`src/rtl/wb_arbiter_if.sv`:
```
// rtl/wb_arbiter_if.sv - register-file write-port arbiter bus interface
//
// Groups the pipeline writeback request, the multiply/divide result offer,
// and the register-file write port with its status flags.
//   pipe_we/pipe_rd/pipe_data   : pipeline writeback request (to arbiter)
//   md_valid/md_rd/md_data      : multiply/divide result offer (to arbiter)
//   md_ready                    : result queue can accept (from arbiter)
//   ctrl_writeEnable/ctrl_writeReg/data_writeReg : registered write port
//   pending_mask                : registers targeted by queued results
//   stall_pipe                  : asks the pipeline to withhold writebacks
//   proto_err                   : sticky protocol-violation flag
// modport slave is the arbiter's view; modport master is the driver's view.

interface wb_arbiter_if;
    logic        pipe_we;
    logic [4:0]  pipe_rd;
    logic [31:0] pipe_data;
    logic        md_valid;
    logic [4:0]  md_rd;
    logic [31:0] md_data;
    logic        md_ready;
    logic        ctrl_writeEnable;
    logic [4:0]  ctrl_writeReg;
    logic [31:0] data_writeReg;
    logic [31:0] pending_mask;
    logic        stall_pipe;
    logic        proto_err;

    modport slave (
        input  pipe_we, pipe_rd, pipe_data,
        input  md_valid, md_rd, md_data,
        output md_ready,
        output ctrl_writeEnable, ctrl_writeReg, data_writeReg,
        output pending_mask, stall_pipe, proto_err
    );

    modport master (
        output pipe_we, pipe_rd, pipe_data,
        output md_valid, md_rd, md_data,
        input  md_ready,
        input  ctrl_writeEnable, ctrl_writeReg, data_writeReg,
        input  pending_mask, stall_pipe, proto_err
    );
endinterface

```
`src/rtl/wb_arbiter.sv`:
```
// rtl/wb_arbiter.sv - register-file write-port arbiter with 2-entry mul/div result queue
//
// Ports:
//   clock : rising-edge clock for all state
//   reset : asynchronous active-high reset
//   bus   : wb_arbiter_if.slave (pipeline request, mul/div offer, write port)
//
// The pipeline normally owns the single register-file write port; mul/div
// results wait in a 2-entry FIFO and drain in idle pipeline cycles. An age
// counter on the head raises stall_pipe when the head has waited too long,
// after which the head wins the port. A pipeline write arriving while stalled
// is dropped and recorded in the sticky proto_err flag.

module wb_arbiter (
    input  logic         clock,
    input  logic         reset,
    wb_arbiter_if.slave  bus
);

    typedef struct packed {
        logic [4:0]  rd;
        logic [31:0] data;
    } entry_t;

    // Slot 0 is always the head; slot 1 is only meaningful when count is 2.
    entry_t      slot0_q, slot0_d;
    entry_t      slot1_q, slot1_d;
    logic [1:0]  count_q, count_d;
    logic [1:0]  age_q, age_d;
    logic        stall_q, stall_d;
    logic        err_q, err_d;
    logic [31:0] mask_q, mask_d;
    logic        we_q, we_d;
    logic [4:0]  wreg_q, wreg_d;
    logic [31:0] wdata_q, wdata_d;

    logic        preq;
    logic        md_ready;
    logic        enq;
    logic        deq;
    entry_t      new_entry;
    entry_t      head_mid;
    logic [1:0]  count_mid;

    always_comb begin
        preq      = bus.pipe_we & (bus.pipe_rd != 5'd0);
        md_ready  = (count_q < 2'd2);
        // An offer to r0 is accepted (md_ready is honoured) but never stored.
        enq       = bus.md_valid & md_ready & (bus.md_rd != 5'd0);
        new_entry = '{rd: bus.md_rd, data: bus.md_data};

        we_d    = 1'b0;
        wreg_d  = wreg_q;
        wdata_d = wdata_q;
        deq     = 1'b0;
        err_d   = err_q;

        // While stalled the pipeline must not write; a request anyway is
        // dropped and flagged.
        if (stall_q && preq) begin
            err_d = 1'b1;
        end

        if (stall_q && (count_q != 2'd0)) begin
            we_d    = 1'b1;
            wreg_d  = slot0_q.rd;
            wdata_d = slot0_q.data;
            deq     = 1'b1;
        end else if (preq && !stall_q) begin
            we_d    = 1'b1;
            wreg_d  = bus.pipe_rd;
            wdata_d = bus.pipe_data;
        end else if (count_q != 2'd0) begin
            we_d    = 1'b1;
            wreg_d  = slot0_q.rd;
            wdata_d = slot0_q.data;
            deq     = 1'b1;
        end

        // Dequeue first, then append behind whatever remains so a same-edge
        // enqueue/dequeue keeps arrival order.
        head_mid  = (deq && (count_q == 2'd2)) ? slot1_q : slot0_q;
        count_mid = count_q - {1'b0, deq};

        slot0_d = head_mid;
        slot1_d = slot1_q;
        if (enq) begin
            if (count_mid == 2'd0) begin
                slot0_d = new_entry;
            end else begin
                slot1_d = new_entry;
            end
        end
        count_d = count_mid + {1'b0, enq};

        mask_d = 32'd0;
        if (count_d != 2'd0) begin
            mask_d[slot0_d.rd] = 1'b1;
        end
        if (count_d == 2'd2) begin
            mask_d[slot1_d.rd] = 1'b1;
        end

        age_d = age_q;
        if (deq || (count_q == 2'd0)) begin
            age_d = 2'd0;
        end else if (age_q != 2'd3) begin
            age_d = age_q + 2'd1;
        end

        // Stall rises one edge after the age saturates and falls on the edge
        // that dequeues the head.
        if (deq) begin
            stall_d = 1'b0;
        end else begin
            stall_d = stall_q | (age_q == 2'd3);
        end
    end

    always_ff @(posedge clock or posedge reset) begin
        if (reset) begin
            slot0_q <= '0;
            slot1_q <= '0;
            count_q <= 2'd0;
            age_q   <= 2'd0;
            stall_q <= 1'b0;
            err_q   <= 1'b0;
            mask_q  <= 32'd0;
            we_q    <= 1'b0;
            wreg_q  <= 5'd0;
            wdata_q <= 32'd0;
        end else begin
            slot0_q <= slot0_d;
            slot1_q <= slot1_d;
            count_q <= count_d;
            age_q   <= age_d;
            stall_q <= stall_d;
            err_q   <= err_d;
            mask_q  <= mask_d;
            we_q    <= we_d;
            wreg_q  <= wreg_d;
            wdata_q <= wdata_d;
        end
    end

    assign bus.md_ready         = md_ready;
    assign bus.ctrl_writeEnable = we_q;
    assign bus.ctrl_writeReg    = wreg_q;
    assign bus.data_writeReg    = wdata_q;
    assign bus.pending_mask     = mask_q;
    assign bus.stall_pipe       = stall_q;
    assign bus.proto_err        = err_q;

endmodule

```
`src/flat_wrapper.sv`:
```
// flat-port wrapper written by rule: the top's interface ports become plain ports
module wb_arbiter_flat 
  (clock, reset, bus_pipe_we, bus_pipe_rd, bus_pipe_data, bus_md_valid, bus_md_rd, bus_md_data, bus_md_ready, bus_ctrl_writeEnable, bus_ctrl_writeReg, bus_data_writeReg, bus_pending_mask, bus_stall_pipe, bus_proto_err);
  wb_arbiter_if bus_i ();
  input  logic clock;
  input  logic reset;
  input wire logic [$bits(bus_i.pipe_we)-1:0] bus_pipe_we;
  input wire logic [$bits(bus_i.pipe_rd)-1:0] bus_pipe_rd;
  input wire logic [$bits(bus_i.pipe_data)-1:0] bus_pipe_data;
  input wire logic [$bits(bus_i.md_valid)-1:0] bus_md_valid;
  input wire logic [$bits(bus_i.md_rd)-1:0] bus_md_rd;
  input wire logic [$bits(bus_i.md_data)-1:0] bus_md_data;
  output wire logic [$bits(bus_i.md_ready)-1:0] bus_md_ready;
  output wire logic [$bits(bus_i.ctrl_writeEnable)-1:0] bus_ctrl_writeEnable;
  output wire logic [$bits(bus_i.ctrl_writeReg)-1:0] bus_ctrl_writeReg;
  output wire logic [$bits(bus_i.data_writeReg)-1:0] bus_data_writeReg;
  output wire logic [$bits(bus_i.pending_mask)-1:0] bus_pending_mask;
  output wire logic [$bits(bus_i.stall_pipe)-1:0] bus_stall_pipe;
  output wire logic [$bits(bus_i.proto_err)-1:0] bus_proto_err;
  assign bus_i.pipe_we = bus_pipe_we;
  assign bus_i.pipe_rd = bus_pipe_rd;
  assign bus_i.pipe_data = bus_pipe_data;
  assign bus_i.md_valid = bus_md_valid;
  assign bus_i.md_rd = bus_md_rd;
  assign bus_i.md_data = bus_md_data;
  assign bus_md_ready = bus_i.md_ready;
  assign bus_ctrl_writeEnable = bus_i.ctrl_writeEnable;
  assign bus_ctrl_writeReg = bus_i.ctrl_writeReg;
  assign bus_data_writeReg = bus_i.data_writeReg;
  assign bus_pending_mask = bus_i.pending_mask;
  assign bus_stall_pipe = bus_i.stall_pipe;
  assign bus_proto_err = bus_i.proto_err;
  wb_arbiter u_core (.clock(clock), .reset(reset), .bus(bus_i));
endmodule
```
`config.mk`:
```
export PLATFORM = asap7
export DESIGN_NAME = wb_arbiter_flat
export DESIGN_NICKNAME = d
export VERILOG_FILES = /design/src/rtl/wb_arbiter_if.sv /design/src/rtl/wb_arbiter.sv /design/src/flat_wrapper.sv
export SDC_FILE = /design/constraint.sdc
export NUM_CORES = 1
export LEC_CHECK = 0
export BUFFER_PORTS_ARGS = -buffer_cell BUFx2_ASAP7_75t_R
export CAP_MARGIN = 10
export CORE_MARGIN = 1
export CORE_UTILIZATION = 59
export CORNER = TC
export DETAILED_ROUTE_END_ITERATION = 10
export PLACE_DENSITY_LB_ADDON = 0.3
export SETUP_SLACK_MARGIN = 15.0
export SYNTH_ARGS = -nofsm -noshare
export SYNTH_HDL_FRONTEND = slang
export SYNTH_SLANG_ARGS = --single-unit
```
`constraint.sdc`:
```
# times in ps, capacitances in fF
create_clock -name clock -period 1360 [get_ports clock]
set_input_delay 136 -clock clock [delete_from_list [all_inputs] [get_ports clock]]
set_output_delay 136 -clock clock [all_outputs]
set_load 10 [all_outputs]
```
==> results of run 1 <==
cells in the mapped netlist, types with 2 or more instances:
master | instances | area share, %
NOR2x1 | 33 | 2.7
AO32x1 | 5 | 0.55
AO21x2 | 3 | 0.29
BUFx2 | 36 | 2.5
OR5x1 | 2 | 0.22
AND2x2 | 46 | 3.8
OA211x2 | 4 | 0.44
AND3x1 | 22 | 1.8
INVx2 | 3 | 0.16
AO21x1 | 45 | 3.7
AND2x4 | 3 | 0.41
OA31x2 | 3 | 0.62
AO22x2 | 32 | 4.4
AO221x1 | 33 | 4.5
INVx4 | 3 | 0.25
AND4x1 | 2 | 0.19
AOI211x1 | 39 | 6.4
AND3x2 | 4 | 0.38
INVx1 | 116 | 4.8
NAND2x1 | 39 | 3.2
AND3x4 | 2 | 0.38
BUFx6f | 3 | 0.41
OR3x1 | 3 | 0.25
OA21x2 | 33 | 3.2
DFFASRHQNx1 | 150 | 53
layout make-up:
class                      count  share of cell area [%]
tap                           98                   2.213
clock buffer                  23                   3.365
clock inverter                 7                  0.4178
sequential                   150                   44.04
inverter                     123                   4.359
multi-input combinational    360                   31.71
timing repair buffer         155                   8.809
tie                          150                   5.082
power breakdown:
part / internal, uW / switching [uW] / total [uW]
clock network: 66.8 / 48.6 / 115
logic: 131 / 217 / 348
registers: 204 / 38.2 / 243
total: 402 / 304 / 706
stage by stage:
stage	utilization, %	cell area (um2)
after floorplan	-	113.1
after global placement	70.11	124.2
after detailed placement	70.11	124.2
after CTS	72.87	129.1
after global routing	72.87	129.1
final	72.87	129.1
cell families after synthesis:
kind of cell / count (synthesis) / synth area share [%]
AOI/OAI and AO/OA: 201 / 24.72
buffers and inverters: 163 / 8.194
and+or+nand+nor: 158 / 13.54
DFF: 150 / 53.35
xor gates and xnor gates: 1 / 0.1505
other: 1 / 0.04104
final timing paths:
path,start,end,cells after the start
max in group asynchronous,reset,u_core.bus.pending_mask[11],3
worst min register to register,u_core.bus.proto_err,u_core.bus.proto_err,1
worst max register to register,u_core.bus.stall_pipe,u_core.bus.pending_mask[0],7
worst min-delay path,u_core.bus.proto_err,u_core.bus.proto_err,1
worst max-delay path,bus_pipe_rd[4],u_core.bus.pending_mask[0],8
min in group asynchronous,reset,u_core.bus.data_writeReg[14],2
registers in the layout, indices dropped and copies added, names as in the netlist:
signal / count
u_core.age_q: 2
u_core.bus.ctrl_writeEnable: 1
u_core.bus.ctrl_writeReg: 5
u_core.bus.data_writeReg: 32
u_core.bus.pending_mask: 32
u_core.bus.proto_err: 1
u_core.bus.stall_pipe: 1
u_core.count_q: 2
u_core.slot0_q: 37
u_core.slot1_q: 37
layer usage:
metal / share of wire [%] / vias to the layer above
M4: 13 / 87
M7: 0 / -
M5: 3.6 / 0
M2: 34 / 4057
M6: 0 / 0
M3: 49 / 569
M1: - / 2682
==> flow_summary.yaml, run 1 <==
finish:
  nNetsFinal: 1035
  final_cell_mix: "BUFx2 (151), DFFASRHQNx1 (150), TIEHIx1 (150)"
  final_common_cell: "BUFx2"
  n_fill_cell: 886
  multi_input_comb_area_um2: 40.94
  syn2layout_area_growth_pct: 21.14
  regArea_um2: 56.86
  finalNonFillerCells: 1066
  layout-drive-gt1-share_pct: 33.88
  antenna_cells: 0
synth:
  yosysWarnings: 1
  syn_inst: 674
  seq_area_frac_synth_pct: 53.35
  syn_avg_cell_area_um2: 0.1581
  ys_ff_latch: 150
  synth_cell_types: 35
  synth_top_flop_cell: "DFFASRHQNx1"
  synth_area_um2: 106.6
  synthArstFlopShare_pct: 100.0
clocking:
  postCtsSetupBuffers: 0
  clockBufferDepth: 2
  clk_pin_slew_worst_paths_ps: 14
  holdBufCountCts: 0
  cts_resized: 0
  cts_buffers: 17
  htree_levels: 4
  cts.sinks: 150
  clock_latency_ps: 84
  tritoncts: "built"
  root_buffer: "BUFx4"
power_and_ir_drop:
  powerDensity_nw_per_um2: 5469
  leakagePower_uw: 0.08038
  power.total_uw: 706.1
  irDropWorstVdd_v: 0.001906
sta:
  report.final.slew_viol_count: 0
  final.period_utilization_pct: 37.83
  rsz0062_at_grt: "no"
  post-route-worst-setup-slack_ps: 845.5
  slew_headroom_pct: 22.45
  setup_viol_count_final: 0
  finClkSkew_ps: 5.672
  finalCriticalPeriod_ps: 514.5
  fmax_mhz: 1943
  timing.hold.ws_ps: 56.48
  tns_ps: 0
  worst_pin_slew_ps: 248.2
  hold_viol: 0
outcome:
  status: "complete, no violations"
placed_design:
  place_congestion: 0.5593
  dp_slack_ps: 766.8
  place_inst: 1036
  place.detailed.hpwl_um: 1440
  port_buffers: 150
job:
  maxCapViolCount: 0
grt:
  use_m4_pct: 3.733
  grt_max_degree: 86
  grt_usage_pct: 10.92
  grt_pass1_vias: 6858
  grt_pass1_wl_um: 3400
  grt_util_m3_pct: 21.17
  busiest_layer: "M2"
  grt.overflow.total: 0
  m2_usage_pct: 25.78
route:
  wl_m2_um: 729
  first_pass_iters: 6
  m4_length_um: 265
  drc: 0
  vias: 7395
  final_antenna_net_count: 0
  drt-total-wl_um: 2114
  routedWlPerCell_um: 1.983
  drt_iter0_markers: 277
  wl_m3_um: 1041
  vias_per_cell: 6.937
worst_hold_path:
  hold_path.class: "reg -> reg"
setup_path:
  r2r_slack_ps: 907
  critPathCaptureType: "flop"
  cp_num_buf_inv: 2
  worstSetupPathType: "in -> reg"
  crit_required_ps: 1419
  worstPathCellList: "BUFx2, OR5x1, AND2x4, NAND2x1, BUFx3, AO21x1, AND3x1, AO22x2"
  crit_arrival_ps: 573
  cp_max_fo: 85
  crit_path_top_delay_cell: "AND2x4"
  cp_top_family: "simple AND/OR/NAND/NOR gates"
  startpoint_type: "input port"
  max_stage_delay_ps: 93
floorplanning:
  initial_core_util_pct: 60.15
  io_pins: 151
  die_area_um2: 238.4
  die_height_um: 15.44
  num_rows: 49
  core_area_um2: 177.2
  die_w_um: 15.44
No activity file was read; power rests on OpenSTA's default activity.
==> run 2: changes to the inputs <==
--- a/config.mk
+++ b/config.mk
@@ -5,10 +5,11 @@
 export SDC_FILE = /design/constraint.sdc
 export NUM_CORES = 1
 export LEC_CHECK = 0
+export ABC_AREA = 1
 export BUFFER_PORTS_ARGS = -buffer_cell BUFx2_ASAP7_75t_R
 export CAP_MARGIN = 10
 export CORE_MARGIN = 1
-export CORE_UTILIZATION = 59
+export CORE_UTILIZATION = 57
 export CORNER = TC
 export DETAILED_ROUTE_END_ITERATION = 10
 export PLACE_DENSITY_LB_ADDON = 0.3
==> constraint.sdc (replaced) <==
# times in ps, capacitances in fF
create_clock -name clock -period 495 [get_ports clock]
set_input_delay 49.5 -clock clock [delete_from_list [all_inputs] [get_ports clock]]
set_output_delay 49.5 -clock clock [all_outputs]
set_load 10 [all_outputs]
==> run 2 against run 1 <==
Net effect:
- power rose to 2.7 times the previous value
- clock power grew to 2.8 times the previous value
- final cell count grew 16%
- clock-buffer cell count down 3
- synthesized area increased by 2.7%
- first-iteration DRC count rose by 25%
- clock skew shrank 0.16 ps
- sequential share of layout area shrank 3.3 points
- largest power group unchanged
==> flow_summary.yaml, run 2 <==
clocking:
  cts_buffers: 17
  clk_pin_slew_worst_paths_ps: 18
  htree_levels: 4
  clockBufferDepth: 2
  tritoncts: "built"
  cts_resized: 0
  clock_latency_ps: 84
  root_buffer: "BUFx4"
  cts.sinks: 150
placed_design:
  place_congestion: 0.5756
  dp_slack_ps: 53.54
  place.detailed.hpwl_um: 1635
  place_inst: 1127
  port_buffers: 150
floorplanning:
  die_w_um: 15.86
  io_pins: 151
  initial_core_util_pct: 57.51
  core_area_um2: 190.4
  die_area_um2: 251.5
  num_rows: 51
  die_height_um: 15.86
setup_path:
  r2r_slack_ps: 50
  startpoint_type: "flop"
  crit_arrival_ps: 520
  worstSetupPathType: "reg -> reg"
  crit_required_ps: 570
  r2r.worst_path.cells: 9
  critPathCaptureType: "flop"
  cp_max_fo: 22
  regToRegEndpoint: "u_core.bus.pending_mask[5]"
  r2r_start: "u_core.count_q[0]"
route:
  vias: 8286
  drt_iter0_markers: 346
  routedWlPerCell_um: 1.942
  vias_per_cell: 6.726
  final_antenna_net_count: 0
  drt-total-wl_um: 2392
  first_pass_iters: 5
  drc: 0
synth:
  yosysWarnings: 1
  synth_area_um2: 109.5
  syn_inst: 746
  seq_area_frac_synth_pct: 51.94
  synthArstFlopShare_pct: 100.0
  synth_comb_area_leader: "simple AND/OR/NAND/NOR gates"
  yosysMostFrequentCell: "DFFASRHQNx1"
  ys_ff_latch: 150
  synth_top_flop_cell: "DFFASRHQNx1"
  synth_fa_ha_area_share_pct: 0
  synth-compound-area-share_pct: 17.05
  synth_common_cells: "DFFASRHQNx1 (150), INVx1 (132), NAND2x1 (126), NOR2x1 (91), AO21x1 (58)"
  syn_avg_cell_area_um2: 0.1468
  synth_top_area_share_pct: 51.94
  synth_area_leaders: "DFFASRHQNx1 (52%), NAND2x1 (10%), NOR2x1 (7.3%), AO221x1 (5.9%), INVx1 (5.3%)"
  synthXorXnorAreaFrac_pct: 0
  synth-simple-area-share_pct: 23.23
  synth_cell_types: 25
  yosysTopAreaCell: "DFFASRHQNx1"
grt:
  grt_pass1_vias: 7375
  grt_pass1_wl_um: 3657
  grt_max_degree: 66
  grt_usage_pct: 11.49
  grt.overflow.total: 0
finish:
  antenna_cells: 0
  final_cell_mix: "BUFx2 (224), DFFASRHQNx1 (150), TIEHIx1 (150)"
  finalNonFillerCells: 1232
  syn2layout_area_growth_pct: 27.38
  layout-drive-gt1-share_pct: 25.22
  nNetsFinal: 1195
  final_common_cell: "BUFx2"
  reg_top3: "u_core.slot0_q: 37 flops, u_core.slot1_q: 37 flops"
power_and_ir_drop:
  powerDensity_nw_per_um2: 13920
  p_clk_share_pct: 16.7
  power.total_uw: 1941
  irDropWorstVdd_v: 0.003860
  leakagePower_uw: 0.08523
  p_sw_share_pct: 47.04
  p_comb_share_pct: 50.2
  p_sw_uw: 913.2
  p_int_uw: 1028
  pwr-share-seq_pct: 33.1
sta:
  rsz0062_at_grt: "no"
  fmax_mhz: 2249
  finClkSkew_ps: 5.508
  hold_viol: 0
  slew_headroom_pct: 23.09
  worst_pin_slew_ps: 246.1
  post-route-worst-setup-slack_ps: 50.31
  final.period_utilization_pct: 89.84
  finalCriticalPeriod_ps: 444.7
  tns_ps: 0
  report.final.slew_viol_count: 0
  setup_viol_count_final: 0
outcome:
  status: "complete, no violations"
worst_hold_path:
  whs_endpoint: "u_core.slot1_q[25]"
  min_from: "bus_md_data[25]"
  holdPathStages: 3
  hold_path.class: "in -> reg"
job:
  maxCapViolCount: 0
-- run 2: critical path, stage by stage, from the launching register on --
cell         delay [ps]
DFFASRHQNx1          77
INVx1                39
NOR2x1               31
OAI21x1              86
NAND3x1              57
OAI21x1              23
NAND2x1              28
NOR2x1               49
NAND2x1              27
NAND2x1              12
-- run 2: stage by stage --
step / util (%) / instance area (um2) / hold WS, ps
2_1_floorplan: - / 116.0 / 57.40
6_report: 73.26 / 139.5 / 3.438
3_3_place_gp: 67.64 / 128.8 / 67.75
3_5_place_dp: 67.64 / 128.8 / 68.21
4_1_cts: 72.38 / 137.8 / 0.2317
5_1_grt: 73.26 / 139.5 / -0.3130
-- run 2: worst max-delay path by stage --
| stage | start | end | depth (start not counted) |
|---|---|---|---|
| floorplan | reset | u_core.age_q[0] | 1 |
| global placement | u_core.count_q[0] | u_core.bus.pending_mask[9] | 9 |
| detailed placement | u_core.count_q[0] | u_core.bus.pending_mask[17] | 9 |
| global route | u_core.count_q[0] | u_core.bus.pending_mask[20] | 9 |
| finish | u_core.count_q[0] | u_core.bus.pending_mask[5] | 9 |
| CTS | u_core.count_q[0] | u_core.bus.pending_mask[17] | 9 |
-- run 2: timing repair --
item                                    4_1_cts  5_1_grt
endpoints found under the hold margin       126       24
endpoints found under the setup margin        0        0
hold buffers                                 50       23
setup buffers                                 0        0
-- run 2: cell families after synthesis --
kind of cell | Yosys count
compound gates | 162
flops | 150
simple gates | 265
buf+inv | 168
other cells | 1
-- run 2: area by class of cell --
| class | count | area (um2) |
|---|---|---|
| Sequential cell | 150 | 56.86 |
| Fill cell | 937 | 50.90 |
| Multi-Input combinational cell | 427 | 44.09 |
| Timing Repair Buffer | 236 | 17.57 |
| Tie cell | 150 | 6.561 |
| Inverter | 135 | 6.022 |
| Clock buffer | 20 | 3.849 |
| Tap cell | 102 | 2.974 |
| Clock inverter | 12 | 1.531 |
-- run 2: per-layer routing --
metal / wire length [um] / track usage (%) / vias up
M1: - / - / 3001
M2: 817 / 27.39 / 4421
M3: 1150 / 22.55 / 729
M4: 313 / 3.180 / 133
M5: 111 / 3.685 / 2
M6: 0 / 0 / 0
M7: 0 / 0 / -
-- run 2: power groups by stage --
stage	logic (uW)	registers (uW)	clock network (uW)
2_1_floorplan	801	645	0
3_3_place_gp	949	647	0
3_5_place_dp	957	648	0
4_1_cts	968	642	326
5_1_grt	1010	650	337
6_report	975	642	325
==> run 3: changes to the inputs <==
--- a/config.mk
+++ b/config.mk
@@ -13,6 +13,7 @@
 export CORNER = TC
 export DETAILED_ROUTE_END_ITERATION = 10
 export PLACE_DENSITY_LB_ADDON = 0.3
+export REMOVE_ABC_BUFFERS = 1
 export SETUP_SLACK_MARGIN = 15.0
 export SYNTH_ARGS = -nofsm -noshare
 export SYNTH_HDL_FRONTEND = slang
==> run 3 against run 2 <==
Net effect:
- via count down 1.4%
- routed wire length fell by 1.9%
- power grew 0.28%
- clock-buffer cell count increased by 1
- final cell count grew 0.16%
- clock power grew 2%
- largest cell class unchanged
- sequential power hardly changed
- clock skew up 0.25 ps
- core utilization grew 0.23 points
==> flow_summary.yaml, run 3 (synthesis results as in run 2) <==
floorplanning:
  num_rows: 51
  die_area_um2: 251.5
  core_area_um2: 190.4
  die_w_um: 15.86
  io_pins: 151
  initial_core_util_pct: 57.51
  die_height_um: 15.86
route:
  routedWlPerCell_um: 1.902
  final_antenna_net_count: 0
  drc: 0
  drt-total-wl_um: 2347
  vias: 8166
  drt_iter0_markers: 254
  first_pass_iters: 4
  vias_per_cell: 6.618
setup_path:
  worstSetupPathType: "reg -> reg"
  startpoint_type: "flop"
  crit_required_ps: 570
  crit_arrival_ps: 499
  cp_max_fo: 15
  r2r_start: "u_core.count_q[1]"
  r2r.worst_path.cells: 10
  regToRegEndpoint: "u_core.bus.pending_mask[3]"
  critPathCaptureType: "flop"
  r2r_slack_ps: 71
clocking:
  cts_buffers: 17
  postCtsSetupBuffers: 0
  clockBufferDepth: 2
  holdBufCountCts: 49
  htree_levels: 4
  clk_pin_slew_worst_paths_ps: 17
  clock_latency_ps: 84
  cts_resized: 0
  cts.sinks: 150
  root_buffer: "BUFx4"
  tritoncts: "built"
sta:
  slew_headroom_pct: 34.12
  hold_viol: 0
  rsz0062_at_grt: "no"
  final.period_utilization_pct: 85.62
  setup_viol_count_final: 0
  worst_pin_slew_ps: 210.8
  finalCriticalPeriod_ps: 423.8
  finClkSkew_ps: 5.754
  report.final.slew_viol_count: 0
  fmax_mhz: 2360
placed_design:
  place_congestion: 0.5633
  place_inst: 1127
  place.detailed.hpwl_um: 1583
  port_buffers: 150
  placed_area_um2: 128.7
grt:
  grt_max_degree: 80
  grt_pass1_wl_um: 3646
  grt_pass1_vias: 7344
  grt.overflow.total: 0
  grt_usage_pct: 11.39
worst_hold_path:
  holdPathStages: 3
  hold_path.class: "in -> reg"
  min_from: "bus_md_data[7]"
  whs_endpoint: "u_core.slot1_q[7]"
power_and_ir_drop:
  irDropWorstVdd_v: 0.003537
  powerDensity_nw_per_um2: 13910
  leakagePower_uw: 0.08554
finish:
  fin_area_um2: 139.9
  nNetsFinal: 1197
  layout-drive-gt1-share_pct: 25.35
  final_common_cell: "BUFx2"
  antenna_cells: 0
  final_cell_mix: "BUFx2 (226), DFFASRHQNx1 (150), TIEHIx1 (150)"
  syn2layout_area_growth_pct: 27.78
  reg_top3: "u_core.slot0_q: 37 flops, u_core.slot1_q: 37 flops"
  n_fill_cell: 936
  finalNonFillerCells: 1234
  post-route-util_pct: 73.49
outcome:
  status: "complete, no violations"
job:
  maxCapViolCount: 0
==> run 3: cell types whose count changed in the layout (fill, tap and decap cells not counted) <==
cell / change
INVx4: -5
BUFx2: +2
INVx3: +2
INVx5: +2
BUFx10: +1
BUFx3: +1
BUFx6f: -1
CKINVDCx6p67: +1
INVx6: -1
==> run 3: worst max path at each step <==
stage	slack, ps	cells after the start	to	startpoint
global route	57	10	u_core.bus.pending_mask[18]	u_core.count_q[1]
global placement	76	12	u_core.bus.pending_mask[18]	bus_md_rd[3]
CTS	75	10	u_core.bus.pending_mask[3]	u_core.count_q[1]
detailed placement	66	12	u_core.bus.pending_mask[3]	bus_md_rd[3]
floorplan	-144	10	u_core.bus.pending_mask[16]	bus_pipe_rd[4]
finish	71	10	u_core.bus.pending_mask[3]	u_core.count_q[1]
==> run 3: cell type report <==
class                           count  area (um2)  share of cell area [%]
Timing Repair Buffer              238       17.66                   12.62
Clock buffer                       21       4.053                   2.897
Multi-Input combinational cell    427       44.09                   31.52
Clock inverter                     11       1.677                   1.199
Inverter                          135       6.022                   4.304
Tie cell                          150       6.561                   4.690
Sequential cell                   150       56.86                   40.65
Tap cell                          102       2.974                   2.126
==> run 3: power by group <==
| group | internal, uW | switching (uW) |
|---|---|---|
| Combinational | 296 | 677 |
| Clock | 180 | 151 |
| Sequential | 559 | 83.5 |
==> run 3: layer usage <==
layer / vias to the layer above / part of all wire (%) / routed length (um) / GRT usage (%)
M3: 674 / 48 / 1136 / 22.29
M4: 103 / 13 / 312 / 3.403
M1: 3005 / - / - / -
M6: 0 / 0 / 0 / 0
M7: - / 0 / 0 / 0
M2: 4384 / 34 / 807 / 27.36
M5: 0 / 3.9 / 91 / 3.206
==> run 3: worst max-delay path, stage by stage (launching register included) <==
cell and delay (ps):
DFFASRHQNx1 76, NAND2x1 19, AOI21x1 66, INVx3 19
AOI21x1 50, BUFx3 49, AOI21x1 17, OAI21x1 22
NOR2x1 47, NAND2x1 33, NAND2x1 11
==> run 3: metrics by stage <==
step / setup WS (ps) / setup TNS (ps) / hold WS [ps] / power, uW
2_1_floorplan: -143.6 / -8570 / 57.40 / 1431
3_3_place_gp: 75.50 / 0 / 69.42 / 1594
3_5_place_dp: 66.32 / 0 / 69.58 / 1604
4_1_cts: 75.09 / 0 / 0.1023 / 1941
5_1_grt: 57.15 / 0 / -0.2833 / 2002
6_report: 71.19 / 0 / 3.567 / 1947
